--- config.mk ---
export PLATFORM = asap7
export DESIGN_NAME = if_fetch_sequencer_flat
export DESIGN_NICKNAME = d
export VERILOG_FILES = /design/src/rtl/if_fetch_sequencer_pkg.sv /design/src/rtl/if_fetch_sequencer_if.sv /design/src/rtl/if_fetch_sequencer_pc_next_select.sv /design/src/rtl/if_fetch_sequencer.sv /design/src/flat_wrapper.sv
export SDC_FILE = /design/constraint.sdc
export NUM_CORES = 1
export LEC_CHECK = 0
export BUFFER_PORTS_ARGS = -buffer_cell BUFx2_ASAP7_75t_R
export CORE_ASPECT_RATIO = 0.8
export CORE_MARGIN = 1.2
export CORE_UTILIZATION = 56
export CORNER = WC
export CTS_CLUSTER_DIAMETER = 40
export DETAILED_ROUTE_END_ITERATION = 10
export PLACE_DENSITY_LB_ADDON = 0.2
export SYNTH_ARGS = -nofsm -noshare
export SYNTH_HDL_FRONTEND = slang
export SYNTH_SLANG_ARGS = --single-unit
--- constraint.sdc ---
# times in ps, capacitances in fF
create_clock -name clk -period 550 [get_ports clk]
set_input_delay 82.5 -clock clk [delete_from_list [all_inputs] [get_ports clk]]
set_output_delay 82.5 -clock clk [all_outputs]
set_load 3 [all_outputs]
--- src/rtl/if_fetch_sequencer_pkg.sv ---
// Shared definitions for the instruction fetch sequencer.
//   WORD_W           - datapath/address width
//   PC_INC           - sequential fetch stride
//   RESET_PC_DEFAULT - default first fetch address
//   fetch_state_e    - sequencer FSM encoding
package if_fetch_sequencer_pkg;
    localparam int WORD_W = 32;

    typedef logic [WORD_W-1:0] word_t;

    localparam word_t PC_INC           = 32'd4;
    localparam word_t RESET_PC_DEFAULT = 32'h0000_0000;

    typedef enum logic [1:0] {
        S_IDLE  = 2'd0,
        S_FETCH = 2'd1,
        S_VALID = 2'd2
    } fetch_state_e;
endpackage

--- src/rtl/if_fetch_sequencer_if.sv ---
// Instruction-memory request/response bus.
//   req   - request valid (master -> slave)
//   addr  - request address (master -> slave)
//   ack   - request complete, rdata valid this cycle (slave -> master)
//   rdata - instruction word (slave -> master)
interface if_fetch_sequencer_if;
    import if_fetch_sequencer_pkg::*;

    logic  req;
    word_t addr;
    logic  ack;
    word_t rdata;

    modport master (output req, addr, input ack, rdata);
    modport slave  (input req, addr, output ack, rdata);
endinterface

--- src/rtl/if_fetch_sequencer_pc_next_select.sv ---
// Next fetch address selection: redirect target or sequential PC.
//   fetch_pc - current fetch address
//   redirect - take target instead of fetch_pc + 4
//   target   - redirect destination
//   next_pc  - selected next fetch address (wraps modulo 2^32)
module pc_next_select
    import if_fetch_sequencer_pkg::*;
(
    input  word_t fetch_pc,
    input  logic  redirect,
    input  word_t target,
    output word_t next_pc
);
    assign next_pc = redirect ? target : fetch_pc + PC_INC;
endmodule

--- src/rtl/if_fetch_sequencer.sv ---
// Instruction fetch sequencer: issues one instruction-memory request at a
// time, holds the returned instruction for IF/ID, and handles redirects
// from ID, including redirects that arrive while a request is outstanding.
//   clk, reset           - clock, synchronous active-high reset
//   stall_if             - downstream not consuming the held instruction
//   pcsrc_id             - redirect request from ID
//   branch_dest_id       - redirect target
//   imem                 - instruction-memory bus (master side)
//   instr_if, pc_if      - held instruction and its address
//   instr_valid_if       - instr_if/pc_if valid
//   pc_plus_4_if         - pc_if + 4
module if_fetch_sequencer
    import if_fetch_sequencer_pkg::*;
#(
    parameter word_t RESET_PC = RESET_PC_DEFAULT
) (
    input  logic                 clk,
    input  logic                 reset,
    input  logic                 stall_if,
    input  logic                 pcsrc_id,
    input  word_t                branch_dest_id,
    if_fetch_sequencer_if.master imem,
    output word_t                instr_if,
    output logic                 instr_valid_if,
    output word_t                pc_if,
    output word_t                pc_plus_4_if
);
    fetch_state_e state;
    word_t        fetch_pc;
    logic         redirect_pending;
    word_t        redirect_target;
    logic         req_q;

    logic  sel_redirect;
    word_t sel_target;
    word_t next_pc;

    // A same-cycle redirect overrides one latched while the request was
    // outstanding. Outside S_FETCH the pending flag is always clear, so this
    // reduces to pcsrc_id/branch_dest_id there.
    assign sel_redirect = pcsrc_id | redirect_pending;
    assign sel_target   = pcsrc_id ? branch_dest_id : redirect_target;

    pc_next_select u_pc_next_select (
        .fetch_pc (fetch_pc),
        .redirect (sel_redirect),
        .target   (sel_target),
        .next_pc  (next_pc)
    );

    always_ff @(posedge clk) begin
        if (reset) begin
            state            <= S_IDLE;
            fetch_pc         <= RESET_PC;
            instr_if         <= '0;
            pc_if            <= '0;
            instr_valid_if   <= 1'b0;
            redirect_pending <= 1'b0;
            redirect_target  <= '0;
            req_q            <= 1'b0;
        end else begin
            case (state)
                S_IDLE: begin
                    state <= S_FETCH;
                    req_q <= 1'b1;
                end
                S_FETCH: begin
                    if (imem.ack) begin
                        redirect_pending <= 1'b0;
                        fetch_pc         <= next_pc;
                        if (!sel_redirect) begin
                            instr_if       <= imem.rdata;
                            pc_if          <= fetch_pc;
                            instr_valid_if <= 1'b1;
                            state          <= S_VALID;
                            req_q          <= 1'b0;
                        end
                        // Redirected: the returned word is stale; refetch
                        // from the target while staying in S_FETCH.
                    end else if (pcsrc_id) begin
                        // Address must stay stable until ack; remember the
                        // latest target and apply it when the request ends.
                        redirect_pending <= 1'b1;
                        redirect_target  <= branch_dest_id;
                    end
                end
                S_VALID: begin
                    if (pcsrc_id || !stall_if) begin
                        instr_valid_if <= 1'b0;
                        state          <= S_FETCH;
                        req_q          <= 1'b1;
                        if (pcsrc_id)
                            fetch_pc <= next_pc;
                    end
                end
                default: begin
                    state <= S_IDLE;
                    req_q <= 1'b0;
                end
            endcase
        end
    end

    assign imem.req     = req_q;
    assign imem.addr    = fetch_pc;
    assign pc_plus_4_if = pc_if + PC_INC;
endmodule
--- src/flat_wrapper.sv ---
// flat-port wrapper written by rule: the top's interface ports become plain ports
module if_fetch_sequencer_flat import if_fetch_sequencer_pkg::*;
#(
    parameter word_t RESET_PC = RESET_PC_DEFAULT
)
  (clk, reset, stall_if, pcsrc_id, branch_dest_id, instr_if, instr_valid_if, pc_if, pc_plus_4_if, imem_req, imem_addr, imem_ack, imem_rdata);
  if_fetch_sequencer_if imem_i ();
  input  logic clk;
  input  logic reset;
  input  logic stall_if;
  input  logic pcsrc_id;
  input  word_t branch_dest_id;
  output word_t instr_if;
  output logic instr_valid_if;
  output word_t pc_if;
  output word_t pc_plus_4_if;
  output wire logic [$bits(imem_i.req)-1:0] imem_req;
  output wire logic [$bits(imem_i.addr)-1:0] imem_addr;
  input wire logic [$bits(imem_i.ack)-1:0] imem_ack;
  input wire logic [$bits(imem_i.rdata)-1:0] imem_rdata;
  assign imem_req = imem_i.req;
  assign imem_addr = imem_i.addr;
  assign imem_i.ack = imem_ack;
  assign imem_i.rdata = imem_rdata;
  if_fetch_sequencer #(.RESET_PC(RESET_PC)) u_core (.clk(clk), .reset(reset), .stall_if(stall_if), .pcsrc_id(pcsrc_id), .branch_dest_id(branch_dest_id), .imem(imem_i), .instr_if(instr_if), .instr_valid_if(instr_valid_if), .pc_if(pc_if), .pc_plus_4_if(pc_plus_4_if));
endmodule
### Yosys cells after proc, flatten, opt, wreduce, memory -nomap -nowiden

Cells that the tools add are included.

| word-level totals | value |
|---|---|
| output and inout port bits | 130 |
| flip-flop bits (word level) | 133 |
| input port bits | 69 |

| cells by class | value |
|---|---|
| bitwise operators | 3 |
| multiplexer cells | 20 |
| reduce and logical (&&, ||, !) cells | 11 |
| eq/ne operators | 6 |
| add/sub/neg operators | 2 |

Operators by type and width:

| cell | number |
|---|---|
| 32-bit 2-to-1 mux | 5 |
| 32-bit by 3-bit adder with 32-bit output (second input constant) | 2 |
| 32-bit case mux with 2 select lines | 1 |
| 1-bit 2-to-1 mux | 8 |
| 4-bit AND reduction | 2 |
| 2-bit 2-to-1 mux | 3 |
| 2-bit inequality test (second input constant) | 3 |
| 2-bit case mux with 3 select lines | 1 |
| 3-bit AND reduction | 2 |
| 2-bit AND reduction | 2 |
| 2-bit nonzero test | 2 |
| 1-bit case mux with 3 select lines | 1 |
| 2-bit by 1-bit equality test with 1-bit output (second input constant) | 1 |
| 2-bit equality test (second input constant) | 1 |
| 2-bit logical NOT | 1 |
| 2-bit by 1-bit inequality test with 1-bit output (second input constant) | 1 |
| 1-bit NOT | 2 |
| 1-bit case mux with 2 select lines | 1 |
| 1-bit logical NOT | 1 |
| 1-bit logical OR | 1 |
| 1-bit bitwise OR | 1 |

### Logic depth before layout (Yosys ltp)

Gate-level depths: netlist of the first run.

| logic depth | value |
|---|---|
| depth after elaboration | 5 |
| depth in mapped cells | 9 |
| depth with buffers taken out | 5 |

### Cells and area by module

Synthesis of the first run repeated with hierarchy kept, for this count alone.

| unflattened totals | value |
|---|---|
| cells, all modules | 1012 |
| area, all modules | 119.658 µm² |

By module, submodules not included:

| module | cells an instance | instances | area each (µm²) | sequential area each (µm²) |
|---|---|---|---|---|
| if_fetch_sequencer | 832 | 1 | 99.640 | 38.491 |
| pc_next_select | 180 | 1 | 20.018 | 0.000 |

### Least setup slack after synthesis of the first run

Ideal clock, no wire load.

| path | value |
|---|---|
| path type | reg-to-output |
| start point | register u_core.pc_if[2] |
| end point | output port pc_plus_4_if[28] |
| arrival | 470.4 ps |
| slack | -2.9 ps |
| stages on the path, launching flop included | 7 |
| cells stage by stage | DFFHQNx1 OR5x2 OR3x2 OR3x1 BUFx6f OR4x1 XNOR2x1 |

| on the way | value |
|---|---|
| cells in the longest elaborated chain, start to end | 1 |

RTL lines:

| what | RTL line | text |
|---|---|---|
| start, declared | if_fetch_sequencer.sv:25 | `output word_t pc_if,` |
| start signal, assigned | if_fetch_sequencer.sv:73 | `pc_if <= fetch_pc;` |
| 32-bit by 3-bit adder with 32-bit output | if_fetch_sequencer.sv:106 | `assign pc_plus_4_if = pc_if + PC_INC;` |
| end, declared | flat_wrapper.sv:16 | `output word_t pc_plus_4_if;` |

No other way between the ends.

### Final worst setup path of the first run

Ends and elaborated chain as after synthesis.

==> impl_results.md, run 1 <==
- Bufs on Longest Clock Path: 2
- Int Power: 0.4445 mW
- Clock Skew: 7.677 ps
- Fill cells: 1103
- Hold Crit Start: branch_dest_id[0]
- Violated checks: setup timing
- Largest net degree at the start of global routing: 107
- Worst setup EP type: primary output
- Hold-fix buffers, CTS: 0
- Iteration-0 DRC Markers: 191
- Mapped Cells: 951
- Total power: 0.6075 mW
- Width of the die: 18.23 um
- Fin area: 127.4 um^2
- # setup viols final: 22
- Clock root buffer: BUFx4
- GR M4 Demand/Resource: 0.04468
- RSZ-0062 raised after global routing: yes
- Register Area: 38.49 um^2
- Multi-input gate area: 56.54 um^2
- Synth Register Bits: 132
- Logic gate share of total power: 0.179
- Area of placed instances: 121.0 um^2
- Rows: 46
- GRT Max-Usage Layer: M2
- Grt ovf: 0
- Static Leak: 1739 nW
- Final Net Count: 1123
- Clk pwr share: 0.404
- R2r worst-path depth: 6
- Top-area cell type share of the netlist area: 0.3429
- Die height: 15.06 um
- Async set-reset flop share out of synthesis: 0
- Clock transition at path regs: 23 ps
- Synth cell types: 41
- Port bufs: 198
- Fin crit share: 1.165
- Cell type with the largest total area after synthesis: DFFHQNx1
- GR Layer Usage M2: 0.2821
- GP Congestion: 0.6009
- Core ar.: 195.8 um^2
- Maxcap violations: 0
- Count leader, synth: BUFx2
- Mapped Nets: 1020
- Switch share: 0.2655
- Worst EP required: 468 ps
- Mapped Area: 112.3 um^2
- Worst setup SP type: flip-flop
- Layout area overhead: 13.47%
- Syn_area_per_cell: 0.1181 um^2
- Worst r2r src: u_core.state[0]
- Max VDD drop: 2274 uV
- CTS buffer count: 17
- Worst Setup SP: u_core.pc_if[2]
- Hold Crit Depth: 2
- Clk sink count: 132
- Synth top cells by count: BUFx2, DFFHQNx1, INVx1
- First-pass GRT wire length: 3912 um
- Synth warn: 1
- Vias in the first global route: 7652
- Main synth FF type: DFFHQNx1
- I/O pin count: 199
- Worst slew pin tran: 201.9 ps
- DP HPWL: 1878 um
- WP data arrival: 558 ps
- M3 Use GR: 0.1845
- DRT antenna net count: 0
- Final worst slack: -90.57 ps
- GRT Util Overall: 0.1103
- Avg Vias per Cell: 7.412
- Die area: 274.6 um^2
- Final Max Slew Viols: 0
- Final min period: 640.6 ps
- CP Class: flip-flop to primary output
- Fmax achieved: 1561 MHz
- Psw: 0.1613 mW
- Share of cells above drive strength 1: 0.4724
- Crit-path max FO: 6
- Reg power frac: 0.418
- Slew headroom: 0.3690
- H-tree Lvls: 4
- Drt wl/cell: 2.179 um
- HP Class: input pin to flip-flop
- Largest cells by area after synthesis: DFFHQNx1, OA211x2, BUFx2
- Clk Latency, worst-skew pair: 124 ps
- Starting Density: 0.5733
- Pre-CTS WS: 20.70 ps
- CTS tree: built
- Remaining DRCs: 0
- DRT Wirelength: 2525 um
- Outcome: finished, violations left
- Initial DRT Pass Iterations: 4
- Hold Fails Final Rpt: 0
- Sequential area share after synthesis: 0.3429
- Vias: 8590
- # diodes: 0
- PwrDens: 4769 nW/um^2
stage by stage:
stage               setup TNS [ps]  cells  hold WS (ps)  utilization
finish                       -1395   1159         10.71       0.6505
global route                 -1840   1159         3.484       0.6505
CTS                          -1516   1158         8.598       0.6492
detailed placement               0   1122         83.98       0.6177
global placement                 0   1122         83.99       0.6177
floorplan                   -4.775    951         81.55            -
worst max-delay path, stage by stage, from the launching register on:
cell and delay, ps:
DFFHQNx1 80, OR5x2 91, OR3x2 58, OR3x2 65, OR4x1 70, XNOR2x1 35, BUFx3 34
placed cells by master (no fill, tap or decap), drive strengths merged:
cell type  netlist  routed
OR5              9       9
BUF            165     274
OA21            25      25
AO222            1       1
OA222            1       1
OA33             4       4
OAI22            1       1
OR4             23      23
OA31             2       2
XNOR2           18      18
AOI211          10      10
DFFHQN         132     132
AO22             2       2
NOR3             3       3
NOR2            26      26
NAND2           84      84
AND4             5       5
AO33             1       1
AND3            15      15
AOI22            3       3
AO32             7       7
AO221            5       5
AO21            40      40
OA22             1       1
OAI21           10      10
AND5             4       4
OR3             50      50
INV            116     123
XOR2             1       1
OA211          104     104
AOI221           2       2
AND2            20      20
AOI21           17      17
OR2             44      44
power by group through the flow:
stage          clock network, mW  logic (mW)  registers, mW
2_1_floorplan                  0      0.0876          0.260
3_3_place_gp                   0       0.108          0.261
3_5_place_dp                   0       0.108          0.261
4_1_cts                    0.247       0.109          0.254
5_1_grt                    0.254       0.114          0.254
6_report                   0.245       0.109          0.254
timing repair:
action,CTS,global route
pin swaps,9,9
setup buffers,4,1
setup endpoints to repair,24,24
resized for setup,12,5
final cells by class:
type | count | share of cell area
Clock buffer | 25 | 0.03903
Clock inverter | 7 | 0.005036
Inverter | 116 | 0.04017
Multi-Input combinational cell | 538 | 0.4439
Sequential cell | 132 | 0.3022
Tap cell | 92 | 0.02106
Timing Repair Buffer | 249 | 0.1487
worst paths after layout:
kind / end / slack (ps)
hold / removal: u_core.redirect_target[0] / 11
hold reg to reg: u_core.redirect_target[19] / 85
setup reg to reg: u_core.imem.addr[17] / 64
setup / recovery: pc_plus_4_if[28] / -91
logic make-up after synthesis:
family,share of synthesized area
xor gates and xnor gates,0.02766
and+or+nand+nor,0.2305
buffers and inverters,0.1536
AOI/OAI and AO/OA,0.2453
DFF,0.3429
per-layer routing:
layer | vias to the layer above | routed length (um)
M1 | 3354 | -
M2 | 4498 | 1032
M3 | 610 | 1042
M4 | 128 | 337
M5 | 0 | 112
M6 | 0 | 0
M7 | - | 0
flip-flops by register name, summed over array words and instances, names as in the netlist:
name,count
u_core.imem.addr,32
u_core.instr_if,32
u_core.pc_if,32
u_core.redirect_target,32
u_core.state,2
u_core.instr_valid_if,1
u_core.redirect_pending,1
Note: power is estimated with default switching activity, not from simulation.
==> run 2: changes to the inputs <==
- BUFFER_PORTS_ARGS: -buffer_cell BUFx2_ASAP7_75t_R -> -buffer_cell BUFx4_ASAP7_75t_R
- CORE_UTILIZATION: 56 -> 60
- SKIP_LAST_GASP: not set -> 1
- clock period: 550 -> 810 ps (I/O delays scaled with it)
==> run 2 against run 1 <==
The run now ends clean. Via count down 0.12%. Routed wire length down 3.3%. Die area down 5.7%. Setup slack better by 140 ps. Combinational power down 29%. Power down 33%. Register-to-register slack better by 180 ps. Largest cell class unchanged.
==> impl_results.md, run 2 (synthesized netlist as in run 1, its figures left out) <==
- Min-Delay Endpoint: u_core.redirect_target[5]
- Resized Gates After CTS: 0
- Clk sink count: 132
- Clock root buffer: BUFx4
- Grt ovf: 0
- WP data arrival: 643 ps
- Top routing layer used: M5
- Hold Fails Final Rpt: 0
- Hold Crit Depth: 2
- Bufs on Longest Clock Path: 2
- Final Max Slew Viols: 0
- Initial DRT Pass Iterations: 4
- Final Net Count: 1082
- Maxcap violations: 0
- Port bufs: 198
- CTS buffer count: 17
- Largest net degree at the start of global routing: 75
- # diodes: 0
- Total power: 0.4048 mW
- Avg Vias per Cell: 7.709
- DRT antenna net count: 0
- First-pass GRT wire length: 3780 um
- Postcts setup bufs: 0
- Fin area: 128.8 um^2
- Area of placed instances: 123.7 um^2
- Rows: 44
- I/O pin count: 199
- DP HPWL: 1813 um
- Worst r2r src: u_core.redirect_pending
- Hold WS: 58.90 ps
- Die height: 14.63 um
- Share of cells above drive strength 1: 0.4498
- Static Leak: 1897 nW
- M3 wire len: 989 um
- Starting Density: 0.6206
- GRT Util Overall: 0.1118
- Fmax achieved: 1309 MHz
- Max VDD drop: 1663 uV
- Clock Skew: 8.394 ps
- Leading cell type in the layout, fill and taps excluded: BUFx4
- Vias in the first global route: 7358
- Hold-fix buffers, CTS: 0
- Outcome: complete, no violations
- DRT Wirelength: 2441 um
- Width of the die: 17.69 um
- Hold Crit Start: branch_dest_id[5]
- Worst slew pin tran: 254.7 ps
- Slew headroom: 0.2041
- Worst setup SP type: flip-flop
- Wire length on M2: 974 um
- HP Class: input pin to flip-flop
- Remaining DRCs: 0
- Worst EP required: 689 ps
- Clk Latency, worst-skew pair: 126 ps
- Most frequent cells in the layout: BUFx4, DFFHQNx1, INVx1
- RSZ-0062 raised after global routing: no
- CP Class: flip-flop to primary output
- Final core occ: 0.7119
- Setup TNS Final: 0 ps
- Vias: 8580
- Core ar.: 180.9 um^2
- Final min period: 764.1 ps
- Fill cells: 950
- Crit-path max FO: 8
- Reg2Reg Setup Slack: 239 ps
- Drt wl/cell: 2.193 um
- RR Endpoint: u_core.imem.addr[3]
- Die area: 258.9 um^2
- # setup viols final: 0
- GP Congestion: 0.6029
- Clock transition at path regs: 23 ps
- PwrDens: 3143 nW/um^2
- Fin crit share: 0.9433
- CTS tree: built
- R2r worst-path depth: 6
- Iteration-0 DRC Markers: 230
- Worst setup EP type: primary output
- WL M4: 358 um
- H-tree Lvls: 4
- Layout area overhead: 14.71%
run 2: cell types whose count changed in the layout (fill, tap and decap cells not counted):
cell    previous run  this run
BUFx4f             3         1
OR3x2              2         1
INVx3              4         7
BUFx4              1       199
OR3x1             48        49
BUFx2            229         9
BUFx10            20        17
BUFx5              1         2
BUFx6f             8         0
BUFx3             11         0
run 2: worst max-delay path by stage:
stage                          from          endpoint  slack [ps]
finish              u_core.pc_if[3]  pc_plus_4_if[31]          46
global route        u_core.pc_if[3]  pc_plus_4_if[28]          27
CTS                 u_core.pc_if[3]  pc_plus_4_if[31]          46
detailed placement         pcsrc_id  u_core.pc_if[26]         180
global placement    u_core.pc_if[3]  pc_plus_4_if[31]         186
floorplan           u_core.pc_if[2]  pc_plus_4_if[28]         218
run 2: critical path: stages, from the launching register on:
cell and delay, ps:
DFFHQNx1 104, OR5x2 103, OR3x2 74, OR3x1 80, OR4x1 74, XNOR2x1 35
BUFx4 45
run 2: power by group:
| part | switching (mW) | internal [mW] |
|---|---|---|
| Sequential | 0.00886 | 0.165 |
| Combinational | 0.0363 | 0.0396 |
| Clock | 0.0638 | 0.0894 |
| Total | 0.109 | 0.294 |
run 2: cell type report:
cell class / instances / area, um^2 / area share
sequential: 132 / 38.49 / 0.2989
multi-input combinational: 538 / 56.53 / 0.4389
clock buffer: 21 / 4.199 / 0.03261
tap: 88 / 2.566 / 0.01993
clock inverter: 10 / 0.8602 / 0.006680
inverter: 116 / 5.118 / 0.03974
timing repair buffer: 208 / 21.02 / 0.1633
run 2: layer usage:
layer  vias to the layer above  GRT usage
M1                        3271          -
M2                        4489     0.2782
M3                         690     0.1834
M4                         130    0.05487
M5                           0    0.03477
M6                           0          0
M7                           -          0
run 2: through the flow:
step                      worst slack [ps]  std cells
after floorplan                      218.1        951
after global placement               186.1       1082
after detailed placement             180.3       1082
after CTS                            45.60       1113
after global routing                 26.85       1113
final                                45.92       1113
